<file path="src/rtl/exc_ctrl.sv">
// Exception control unit for the LEGv8 pipeline: synchronises the external IRQ,
// sequences exception entry/return and redirects fetch with a pipeline flush.
module exc_ctrl #(
    parameter logic [63:0] EXC_VECTOR = 64'h0000_0000_0000_00D8,
    parameter int          CNT_W      = 8
) (
    input  logic             clk,
    input  logic             reset,
    input  logic             ExtIRQ_raw,
    input  logic             Exc,
    input  logic [3:0]       EStatus,
    input  logic             ERet,
    input  logic [63:0]      PC_dec,
    output logic             ExtIRQ,
    output logic             ExtIAck,
    output logic             Flush,
    output logic             PCSel_exc,
    output logic [63:0]      PC_exc,
    output logic [63:0]      ELR,
    output logic [3:0]       ESR,
    output logic             InHandler,
    output logic [CNT_W-1:0] ExcCount
);

    typedef enum logic [1:0] {
        IDLE    = 2'd0,
        TAKE    = 2'd1,
        HANDLER = 2'd2,
        RETURN  = 2'd3
    } state_t;

    localparam logic [CNT_W-1:0] CNT_MAX = {CNT_W{1'b1}};
    localparam logic [CNT_W-1:0] CNT_ONE = {{(CNT_W-1){1'b0}}, 1'b1};

    state_t           state_q, state_d;
    logic             sync1_q, sync1_d;
    logic             sync2_q, sync2_d;
    logic             irq_prev_q, irq_prev_d;
    logic             pend_q, pend_d;
    logic [63:0]      elr_q, elr_d;
    logic [3:0]       esr_q, esr_d;
    logic [CNT_W-1:0] cnt_q, cnt_d;
    logic             irq_rise;
    logic             ack;

    always_ff @(posedge clk) begin
        if (!reset) begin
            state_q    <= IDLE;
            sync1_q    <= 1'b0;
            sync2_q    <= 1'b0;
            irq_prev_q <= 1'b0;
            pend_q     <= 1'b0;
            elr_q      <= 64'd0;
            esr_q      <= 4'd0;
            cnt_q      <= '0;
        end else begin
            state_q    <= state_d;
            sync1_q    <= sync1_d;
            sync2_q    <= sync2_d;
            irq_prev_q <= irq_prev_d;
            pend_q     <= pend_d;
            elr_q      <= elr_d;
            esr_q      <= esr_d;
            cnt_q      <= cnt_d;
        end
    end

    // IRQ synchroniser and pending flag; a fresh edge beats the acknowledge.
    always_comb begin
        sync1_d    = ExtIRQ_raw;
        sync2_d    = sync1_q;
        irq_prev_d = sync2_q;
        irq_rise   = sync2_q & ~irq_prev_q;
        ack        = (state_q == TAKE) && (esr_q == 4'b0001);
        pend_d     = pend_q;
        if (irq_rise) begin
            pend_d = 1'b1;
        end else if (ack) begin
            pend_d = 1'b0;
        end
    end

    always_comb begin
        state_d = state_q;
        elr_d   = elr_q;
        esr_d   = esr_q;
        cnt_d   = cnt_q;
        unique case (state_q)
            IDLE: begin
                if (Exc) begin
                    state_d = TAKE;
                    elr_d   = PC_dec;
                    esr_d   = EStatus;
                    if (cnt_q != CNT_MAX) begin
                        cnt_d = cnt_q + CNT_ONE;
                    end
                end
            end
            TAKE:    state_d = HANDLER;
            HANDLER: begin
                if (ERet) begin
                    state_d = RETURN;
                end
            end
            RETURN:  state_d = IDLE;
            default: state_d = IDLE;
        endcase
    end

    always_comb begin
        ExtIRQ    = pend_q & (state_q == IDLE);
        ExtIAck   = ack;
        Flush     = 1'b0;
        PCSel_exc = 1'b0;
        PC_exc    = 64'd0;
        InHandler = (state_q == TAKE) || (state_q == HANDLER);
        ELR       = elr_q;
        ESR       = esr_q;
        ExcCount  = cnt_q;
        if (state_q == TAKE) begin
            Flush     = 1'b1;
            PCSel_exc = 1'b1;
            PC_exc    = EXC_VECTOR;
        end else if (state_q == RETURN) begin
            Flush     = 1'b1;
            PCSel_exc = 1'b1;
            PC_exc    = elr_q;
        end
    end

endmodule

</file>
<file path="config.mk">
export PLATFORM = asap7
export DESIGN_NAME = exc_ctrl
export DESIGN_NICKNAME = d
export VERILOG_FILES = /design/src/rtl/exc_ctrl.sv
export SDC_FILE = /design/constraint.sdc
export NUM_CORES = 1
export LEC_CHECK = 0
export ABC_AREA = 0
export BUFFER_PORTS_ARGS = -buffer_cell BUFx2_ASAP7_75t_R
export CORE_MARGIN = 0.5
export CORE_UTILIZATION = 47
export CORNER = TC
export DETAILED_ROUTE_END_ITERATION = 10
export PLACE_DENSITY = 0.84
export SYNTH_ARGS = -nofsm -noshare
export SYNTH_HDL_FRONTEND = slang
export SYNTH_SLANG_ARGS = --single-unit
</file>
<file path="constraint.sdc">
# times in ps, capacitances in fF
create_clock -name clk -period 250 [get_ports clk]
set_input_delay 25 -clock clk [delete_from_list [all_inputs] [get_ports clk]]
set_output_delay 25 -clock clk [all_outputs]
set_load 2 [all_outputs]
</file>
==> out/results.txt, run 1 <==
Mapped Avg Cell Area - 0.1230 sq um
area grow syn2layout - 50.40%
Avg WL per Cell - 1.736 um
Slew Limit Headroom - 0.5776
first-pass GRT wire length - 2169 um
via count - 4,976
Slew Limit Fails - 0
setup TNS - -220.1 ps
CP required - 225 ps
DRT antenna net count - 0
worst slew pin tran - 135.2 ps
RSZ-0062 raised after global routing - yes
Clk Latency, worst-skew pair - 63 ps
syn_nets - 519
CP endpoint kind - output pin
CP Class - reg -> out
flop-to-flop setup slack - -3 ps
fin cells - 815
WL M3 - 736 um
WL final - 1415 um
Netlist Area Pre-Place - 54.85 sq um
Yosys reg bits - 82
total area of sequential cells - 23.91 sq um
Worst Path Max Fanout - 21
# DRC - 0
grt ovf - 0
maximum clock path buffer count - 2
Routed M2 length - 471 um
Ports - 218
Max Clock Freq - 3894 MHz
Leak Pwr - 81.32 nW
WHS - 7.256 ps
Core Box Area - 113.2 sq um
max-cap violations - 0
status - finished with violations
failing checks - negative setup slack
fill count - 534
Initial DRC Count - 90
CTS tree - built
Die Y - 11.80 um
n_diodes - 0
Final Util - 0.7290
DP Worst Slack - 18.37 ps
hpwl dp - 935 um
Via density - 6.106
share of layout cells above drive strength 1 - 0.5767
area leader, netlist - DFFHQNx1
Final WS setup - -6.830 ps
YS warnings - 1
vias in the first global route - 4,897
number of nets in the layout - 805
final setup vio count - 65
Initial Utilization - 0.4847
Power Dens Cells - 12,910 mW/mm^2
area share of the largest cell type after synthesis - 0.4359
row count - 39
largest net degree at the start of global routing - 77
final worst path period need - 256.8 ps
HP Class - in -> reg
# H-tree levels - 3
area used by multi-input combinational logic - 24.98 sq um
Clock Pin Slew Worst Setup and Hold Paths - 26 ps
DR WL M4 - 118 um
die area - 139.3 sq um
DRT Pass-1 Iters - 4
Clock Sinks - 82
Distinct cells, synth - 22
most common cell after layout, fill and taps aside - BUFx2
Root Buffer - BUFx4
Syn Inst Count - 446
Final Hold Fails - 0
Port Buffers - 217
Area contributors post-synth - DFFHQNx1 (44%), OA211x2 (16%), NAND2x1 (11%), NOR2x1 (10%), INVx1 (6.5%)
Startpoint Class - register
placed instance count - 720
final period utilization - 1.027
peak supply drop - 6.688 mV
sequential share of the synthesized area - 0.4359
CP arrival - 232 ps
GR Util All Layers - 0.1206
most frequent cells in the layout - BUFx2 (230), DFFHQNx1 (82), INVx1 (81)
die span in x - 11.80 um
CTS Buf Count - 9
Worst Clk Skew - 3.568 ps
global placer's final weighted congestion - 0.5534
[flip-flops by register name, summed over array words and instances, names as in the netlist]
name	count
irq_prev_q	1
irq_prev_d	1
sync1_q	1
state_q	2
ELR	64
ExcCount	8
pend_q	1
ESR	4
[repair_timing]
| action | in CTS | in global routing |
|---|---|---|
| hold buffers | 72 | 0 |
| endpoints found under the hold margin | 73 | 0 |
| setup buffers | 5 | 0 |
| gates cloned | 2 | 0 |
| pin swaps | 2 | 2 |
| resized for setup | 67 | 30 |
| setup endpoints to repair | 68 | 87 |
[report_power, final]
group | internal, mW | switching, mW | total, mW
sequential | 0.444 | 0.0450 | 0.489
combinational | 0.159 | 0.141 | 0.300
clock | 0.142 | 0.134 | 0.276
[path summary, 6_finish.rpt]
kind               from         end  depth (start not counted)
min          PC_dec[44]     ELR[44]                          3
max          state_q[1]   PC_exc[9]                          4
max reg2reg  state_q[0]     ELR[53]                          5
min reg2reg     sync1_q  irq_prev_d                          1
[synthesized netlist by cell type (all sizes together)]
master	count
OR2	7
DFFHQN	82
OR4	4
OA21	4
AO21	1
NOR3	2
NOR2	64
AND2	4
INV	82
OAI21	5
BUF	36
AND5	1
AOI21	1
AND3	2
OR5	1
NAND3	1
NAND2	71
OR3	2
XOR2	1
OA211	75
[metal layers]
| metal | vias up | GRT usage | share of wire |
|---|---|---|---|
| M1 | 1976 | - | - |
| M2 | 2521 | 0.2480 | 0.33 |
| M3 | 334 | 0.2567 | 0.52 |
| M4 | 143 | 0.03058 | 0.083 |
| M5 | 2 | 0.05198 | 0.062 |
| M6 | 0 | 0 | 0 |
| M7 | - | 0 | 0 |
[metrics by stage]
| stage | total power [mW] | area (sq um) |
|---|---|---|
| floorplan | 0.6772 | 54.85 |
| global placement | 0.7561 | 71.73 |
| detailed placement | 0.7615 | 71.73 |
| CTS | 1.056 | 81.34 |
| global route | 1.095 | 82.49 |
| finish | 1.065 | 82.49 |
[cell families (layout without fill, tap and decap cells)]
group,after synthesis,in the layout,share of synthesized area
simple gates,159,159,0.2621
buf+inv,118,409,0.1178
compound gates,86,86,0.1813
flops,82,82,0.4359
xor+xnor,1,1,0.002924
[final cells by class]
| cell class | instances | area share |
|---|---|---|
| Inverter | 82 | 0.04383 |
| Clock buffer | 14 | 0.02245 |
| Timing Repair Buffer | 311 | 0.3118 |
| Sequential cell | 82 | 0.2899 |
| Multi-Input combinational cell | 246 | 0.3028 |
| Clock inverter | 2 | 0.001767 |
| Tap cell | 78 | 0.02757 |
[worst max-delay path, stage by stage (launching register included)]
cell and delay, ps:
DFFHQNx1 63, OR2x6 39, BUFx12f 27, NOR2x1 15, BUFx3 21
No activity file was read; power rests on OpenSTA's default activity.
==> run 2, diff against run 1 <==
--- a/config.mk
+++ b/config.mk
@@ -5,13 +5,13 @@
 export SDC_FILE = /design/constraint.sdc
 export NUM_CORES = 1
 export LEC_CHECK = 0
-export ABC_AREA = 0
 export BUFFER_PORTS_ARGS = -buffer_cell BUFx2_ASAP7_75t_R
 export CORE_MARGIN = 0.5
 export CORE_UTILIZATION = 47
 export CORNER = TC
 export DETAILED_ROUTE_END_ITERATION = 10
 export PLACE_DENSITY = 0.84
+export REMOVE_ABC_BUFFERS = 1
 export SYNTH_ARGS = -nofsm -noshare
 export SYNTH_HDL_FRONTEND = slang
 export SYNTH_SLANG_ARGS = --single-unit
==> out/results.txt, run 2 (same netlist as run 1, synthesis figures left out) <==
global placer's final weighted congestion - 0.5535 (was 0.5534)
die area - 139.3 sq um (unchanged)
flip-flop count of the largest register after layout - 64 (unchanged)
maximum clock path buffer count - 2 (unchanged)
Clk Latency, worst-skew pair - 62 ps (was 63 ps)
Slew Limit Fails - 0 (unchanged)
Final Hold Fails - 0 (unchanged)
CTS Buf Count - 9 (unchanged)
Tot Pwr - 1.044 mW (was 1.065 mW)
Clock Pin Slew Worst Setup and Hold Paths - 25 ps (was 26 ps)
CP required - 225 ps (about the same)
Initial Utilization - 0.4847 (unchanged)
CP Class - reg -> out (unchanged)
Leak Pwr - 92.14 nW (was 81.32 nW)
most common cell after layout, fill and taps aside - BUFx2 (unchanged)
final period utilization - 1.054 (was 1.027)
status - finished with violations (unchanged)
WL final - 1512 um (was 1415 um)
n_diodes - 0 (unchanged)
Worst Path Buf+Inv - 4 (was 2)
Max Clock Freq - 3794 MHz (was 3894 MHz)
largest net degree at the start of global routing - 68 (was 77)
first-pass GRT wire length - 2161 um (was 2169 um)
CP endpoint kind - output pin (unchanged)
GR Util All Layers - 0.1201 (was 0.1206)
Worst Path Max Fanout - 8 (was 21)
CTS tree - built (unchanged)
Port Buffers - 217 (unchanged)
Gate power share - 0.305 (was 0.281)
cell internal pwr - 718.8 uW (was 744.7 uW)
Die Y - 11.80 um (unchanged)
Final WS setup - -13.56 ps (was -6.830 ps)
Via density - 6.161 (was 6.106)
DRT antenna net count - 0 (unchanged)
vias in the first global route - 4,854 (was 4,897)
most frequent cells in the layout - BUFx2 (222), DFFHQNx1 (82), INVx1 (81) (was BUFx2 (230), DFFHQNx1 (82), INVx1 (81))
clock power share - 0.222 (was 0.259)
Clock Sinks - 82 (unchanged)
CP arrival - 239 ps (was 232 ps)
Top cell by count, worst path - BUFx6f
Critical Path Slowest Stage Cell - DFFHQNx1 (unchanged)
RSZ-0062 raised after global routing - yes (unchanged)
critical-path cell list - BUFx3 -> BUFx6f -> BUFx12f -> XOR2x2 -> BUFx6f (was OR2x6 -> BUFx12f -> NOR2x1 -> BUFx3)
row count - 39 (unchanged)
grt ovf - 0 (unchanged)
peak supply drop - 6.496 mV (was 6.688 mV)
die span in x - 11.80 um (unchanged)
Sw Share - 0.3111 (was 0.3009)
DRT Pass-1 Iters - 4 (unchanged)
Root Buffer - BUFx4 (unchanged)
CP top delay family - buffers and inverters (was flip-flops)
WHS - 8.293 ps (was 7.256 ps)
Worst Clk Skew - 4.093 ps (was 3.568 ps)
failing checks - negative setup slack (unchanged)
worst slew pin tran - 108.1 ps (was 135.2 ps)
share of layout cells above drive strength 1 - 0.6101 (was 0.5767)
final worst path period need - 263.6 ps (was 256.8 ps)
Seq pwr share - 0.473 (was 0.459)
Power Dens Cells - 12,000 mW/mm^2 (was 12,910 mW/mm^2)
Slew Limit Headroom - 0.6621 (was 0.5776)
number of nets in the layout - 817 (was 805)
final setup vio count - 67 (was 65)
Switch Pwr - 324.7 uW (was 320.5 uW)
Core Box Area - 113.2 sq um (unchanged)
Avg WL per Cell - 1.828 um (was 1.736 um)
HP Class - in -> reg (unchanged)
Initial DRC Count - 103 (was 90)
hpwl dp - 909.5 um (was 935 um)
via count - 5,095 (was 4,976)
# DRC - 0 (unchanged)
Critical Path Max Stage Delay - 59 ps (was 63 ps)
# H-tree levels - 3 (unchanged)
max-cap violations - 0 (unchanged)
Ports - 218 (unchanged)
area grow syn2layout - 58.53% (was 50.40%)
Startpoint Class - register (unchanged)
==> run 2: worst paths after layout <==
kind                   start    endpoint  slack [ps]  depth (start not counted)
setup / recovery  state_q[1]   InHandler         -14                          5
hold / removal    PC_dec[49]     ELR[49]           8                          3
setup reg to reg  state_q[0]     ELR[62]           5                          6
hold reg to reg      sync1_q  irq_prev_d          49                          1
==> run 2: power groups by stage <==
stage / clock [mW] / sequential, mW / combinational [mW]
after floorplan: 0 / 0.501 / 0.173
after global placement: 0 / 0.503 / 0.253
after detailed placement: 0 / 0.504 / 0.257
after CTS: 0.232 / 0.488 / 0.301
after global routing: 0.244 / 0.496 / 0.331
final: 0.232 / 0.494 / 0.318
==> run 2: timing repair <==
item	4_1_cts	5_1_grt
gates resized for setup	91	71
setup endpoints to repair	66	82
gates cloned	3	3
hold buffers	71	0
endpoints found under the hold margin	70	0
setup buffers	10	2
pin swaps	3	2
==> run 2: worst min-delay path, delay by kind of cell <==
kind | cells | cell delay (ps)
AO/OA/AOI/OAI | 1 | 30
buffers and inverters | 2 | 32
==> run 2: stage by stage <==
step           std cells  TNS [ps]  utilization  setup WS (ps)  area (sq um)
2_1_floorplan        410    -18206            -         -219.2         51.98
3_3_place_gp         722         0       0.6365          33.42         72.03
3_5_place_dp         722         0       0.6365          27.44         72.03
4_1_cts              822    -397.4       0.7313         -13.43         82.76
5_1_grt              827    -975.8       0.7685         -20.46         86.96
6_report             827    -471.1       0.7685         -13.56         86.96
==> run 2: area by class of cell <==
class | instances | area [sq um]
Multi-Input combinational cell | 246 | 26.20
Tap cell | 78 | 2.274
Timing Repair Buffer | 323 | 29.34
Clock inverter | 1 | 0.07290
Sequential cell | 82 | 23.91
Clock buffer | 15 | 1.531
Inverter | 82 | 3.630
Fill cell | 444 | 26.20
==> run 2: routing by layer <==
| layer | share of wire | vias to the layer above | routed length, um | global-route usage |
|---|---|---|---|---|
| M1 | - | 2000 | - | - |
| M2 | 0.33 | 2581 | 496 | 0.2503 |
| M3 | 0.51 | 386 | 769 | 0.2498 |
| M4 | 0.10 | 128 | 155 | 0.03349 |
| M5 | 0.060 | 0 | 91 | 0.05288 |
| M6 | 0 | 0 | 0 | 0 |
| M7 | 0 | - | 0 | 0 |
==> run 3, diff against run 2 <==
--- a/config.mk
+++ b/config.mk
@@ -6,12 +6,15 @@
 export NUM_CORES = 1
 export LEC_CHECK = 0
 export BUFFER_PORTS_ARGS = -buffer_cell BUFx2_ASAP7_75t_R
+export CELL_PAD_IN_SITES_DETAIL_PLACEMENT = 1
+export CELL_PAD_IN_SITES_GLOBAL_PLACEMENT = 1
 export CORE_MARGIN = 0.5
-export CORE_UTILIZATION = 47
+export CORE_UTILIZATION = 37
 export CORNER = TC
 export DETAILED_ROUTE_END_ITERATION = 10
-export PLACE_DENSITY = 0.84
+export PLACE_DENSITY = 0.89
 export REMOVE_ABC_BUFFERS = 1
+export SLEW_MARGIN = 20
 export SYNTH_ARGS = -nofsm -noshare
 export SYNTH_HDL_FRONTEND = slang
 export SYNTH_SLANG_ARGS = --single-unit
==> constraint.sdc (replaced) <==
# times in ps, capacitances in fF
create_clock -name clk -period 305 [get_ports clk]
set_input_delay 30.5 -clock clk [delete_from_list [all_inputs] [get_ports clk]]
set_output_delay 30.5 -clock clk [all_outputs]
set_load 2 [all_outputs]
==> out/results.txt, run 3 (same netlist as run 1, synthesis figures left out) <==
DRT Pass-1 Iters - 3 (was 4)
HP Class - in -> reg (unchanged)
placed instance count - 723 (was 722)
Worst Path Buf+Inv - 2 (was 4)
maximum clock path buffer count - 2 (unchanged)
fill count - 1,111 (was 444)
Leak Pwr - 70.47 nW (was 92.14 nW)
CP Class - reg -> out (unchanged)
share of layout cells above drive strength 1 - 0.5691 (was 0.6101)
final setup vio count - 3 (was 67)
Max Clock Freq - 3270 MHz
Power Dens Cells - 10,650 mW/mm^2 (was 12,000 mW/mm^2)
failing checks - negative setup slack (unchanged)
Clk Latency, worst-skew pair - 63 ps (was 62 ps)
Avg WL per Cell - 1.828 um (about the same)
area used by multi-input combinational logic - 24.77 sq um (was 26.20 sq um)
total area of sequential cells - 23.93 sq um (was 23.91 sq um)
max-cap violations - 0 (unchanged)
flip-flop count of the largest register after layout - 64 (unchanged)
# DRC - 0 (unchanged)
final period utilization - 1.003
die area - 173.6 sq um (was 139.3 sq um)
number of nets in the layout - 792 (was 817)
flop-to-flop setup slack - 47 ps (was 5 ps)
worst hold stages - 3 (unchanged)
# H-tree levels - 3 (unchanged)
Slew Limit Fails - 0 (unchanged)
CP endpoint kind - output pin (unchanged)
Via density - 6.106 (was 6.161)
WL final - 1484 um (was 1512 um)
Critical Path Slowest Stage Cell - DFFHQNx1 (unchanged)
n_diodes - 0 (unchanged)
Startpoint Class - register (unchanged)
Root Buffer - BUFx4 (unchanged)
global placer's final weighted congestion - 0.5595 (was 0.5535)
first-pass GRT wire length - 2351 um (was 2161 um)
Initial DRC Count - 125 (was 103)
RR Endpoint - ELR[57] (was ELR[62])
Slew Limit Headroom - 0.6572 (was 0.6621)
area grow syn2layout - 43.89% (was 58.53%)
Tot Pwr - 840.2 uW (was 1.044 mW)
peak supply drop - 3.300 mV (was 6.496 mV)
CTS tree - built (unchanged)
hold path endpoint - ELR[30] (was ELR[49])
CTS Buf Count - 9 (unchanged)
Final Hold Fails - 0 (unchanged)
CP required - 275 ps (was 225 ps)
fin area - 78.92 sq um (was 86.96 sq um)
worst slew pin tran - 109.7 ps (was 108.1 ps)
Final WS setup - -0.7910 ps (was -13.56 ps)
Initial Utilization - 0.3817 (was 0.4847)
most frequent cells in the layout - BUFx2 (292), INVx1 (82), DFFHQNx1 (81) (was BUFx2 (222), DFFHQNx1 (82), INVx1 (81))
Ports - 218 (unchanged)
CP arrival - 275 ps (was 239 ps)
Worst Path Max Fanout - 42 (was 8)
min-delay src - PC_dec[30] (was PC_dec[49])
via count - 4,958 (was 5,095)
R2R depth - 5 (was 6)
Die Y - 13.18 um (was 11.80 um)
row count - 44 (was 39)
Port Buffers - 217 (unchanged)
setup TNS - -1.372 ps (was -471.1 ps)
status - finished with violations (unchanged)
Core Box Area - 143.7 sq um (was 113.2 sq um)
DRT antenna net count - 0 (unchanged)
largest net degree at the start of global routing - 52 (was 68)
GR Util All Layers - 0.1031 (was 0.1201)
die span in x - 13.18 um (was 11.80 um)
CP top delay family - flip-flops (was buffers and inverters)
placed cell area - 71.41 sq um (was 72.03 sq um)
Worst Clk Skew - 3.566 ps (was 4.093 ps)
RSZ-0062 raised after global routing - yes (unchanged)
worst r2r src - state_q[0] (unchanged)
final worst path period need - 305.8 ps
critical-path cell list - OR2x2 -> BUFx10 -> NOR2x1 -> BUFx2 (was BUFx3 -> BUFx6f -> BUFx12f -> XOR2x2 -> BUFx6f)
grt ovf - 0 (unchanged)
Clock Sinks - 82 (unchanged)
vias in the first global route - 5,016 (was 4,854)
most common cell after layout, fill and taps aside - BUFx2 (unchanged)
Critical Path Max Stage Delay - 69 ps (was 59 ps)
fin cells - 812 (was 827)
Clock Pin Slew Worst Setup and Hold Paths - 24 ps (was 25 ps)
hpwl dp - 1036 um (was 909.5 um)
run 3: worst max-delay path by stage:
stage / start / to / slack [ps] / depth (start not counted)
floorplan: state_q[1] / ExcCount[3] / -164 / 3
global placement: state_q[0] / ExcCount[1] / 58 / 4
detailed placement: state_q[0] / ExcCount[2] / 50 / 4
CTS: state_q[1] / ExtIAck / 9 / 4
global route: state_q[1] / PC_exc[47] / -8 / 4
finish: state_q[1] / PC_exc[34] / -0.8 / 4
run 3: through the flow:
stage	hold slack [ps]	util	worst slack, ps
floorplan	33.07	-	-164.2
global placement	49.07	0.4970	58.16
detailed placement	49.81	0.4970	49.78
CTS	0.4268	0.5462	9.004
global route	8.374	0.5492	-8.011
finish	12.83	0.5492	-0.7910
run 3: report_power, final:
group / switching (mW) / internal [mW] / leakage, nW
Clock: 0.103 / 0.110 / 2.34
Sequential: 0.0385 / 0.364 / 18.6
Combinational: 0.110 / 0.115 / 49.6
run 3: worst min-delay path: cells and delay by family:
family | cells | cell delay (ps)
buffers and inverters | 2 | 31
AOI/OAI and AO/OA | 1 | 30
run 3: area by class of cell:
type / instances / share of cell area
Clock buffer: 16 / 0.02365
Timing Repair Buffer: 298 / 0.2814
Tap cell: 88 / 0.03251
Sequential cell: 82 / 0.3032
Multi-Input combinational cell: 246 / 0.3139
Inverter: 82 / 0.04545
run 3: repair_timing:
action                                  4_1_cts  5_1_grt
resized for setup                             1        5
hold endpoints to repair                     71        2
hold buffers                                 70        2
endpoints found under the setup margin       29       22
setup buffers                                 1        0
pin swaps                                     0        1
run 3: layer usage:
metal,GRT usage,wire length [um],vias to the layer above,part of all wire
M1,-,-,1950,-
M2,0.2079,529,2546,0.36
M3,0.2119,743,335,0.50
M4,0.03665,126,127,0.085
M5,0.04470,84,0,0.057
M6,0,0,0,0
M7,0,0,-,0
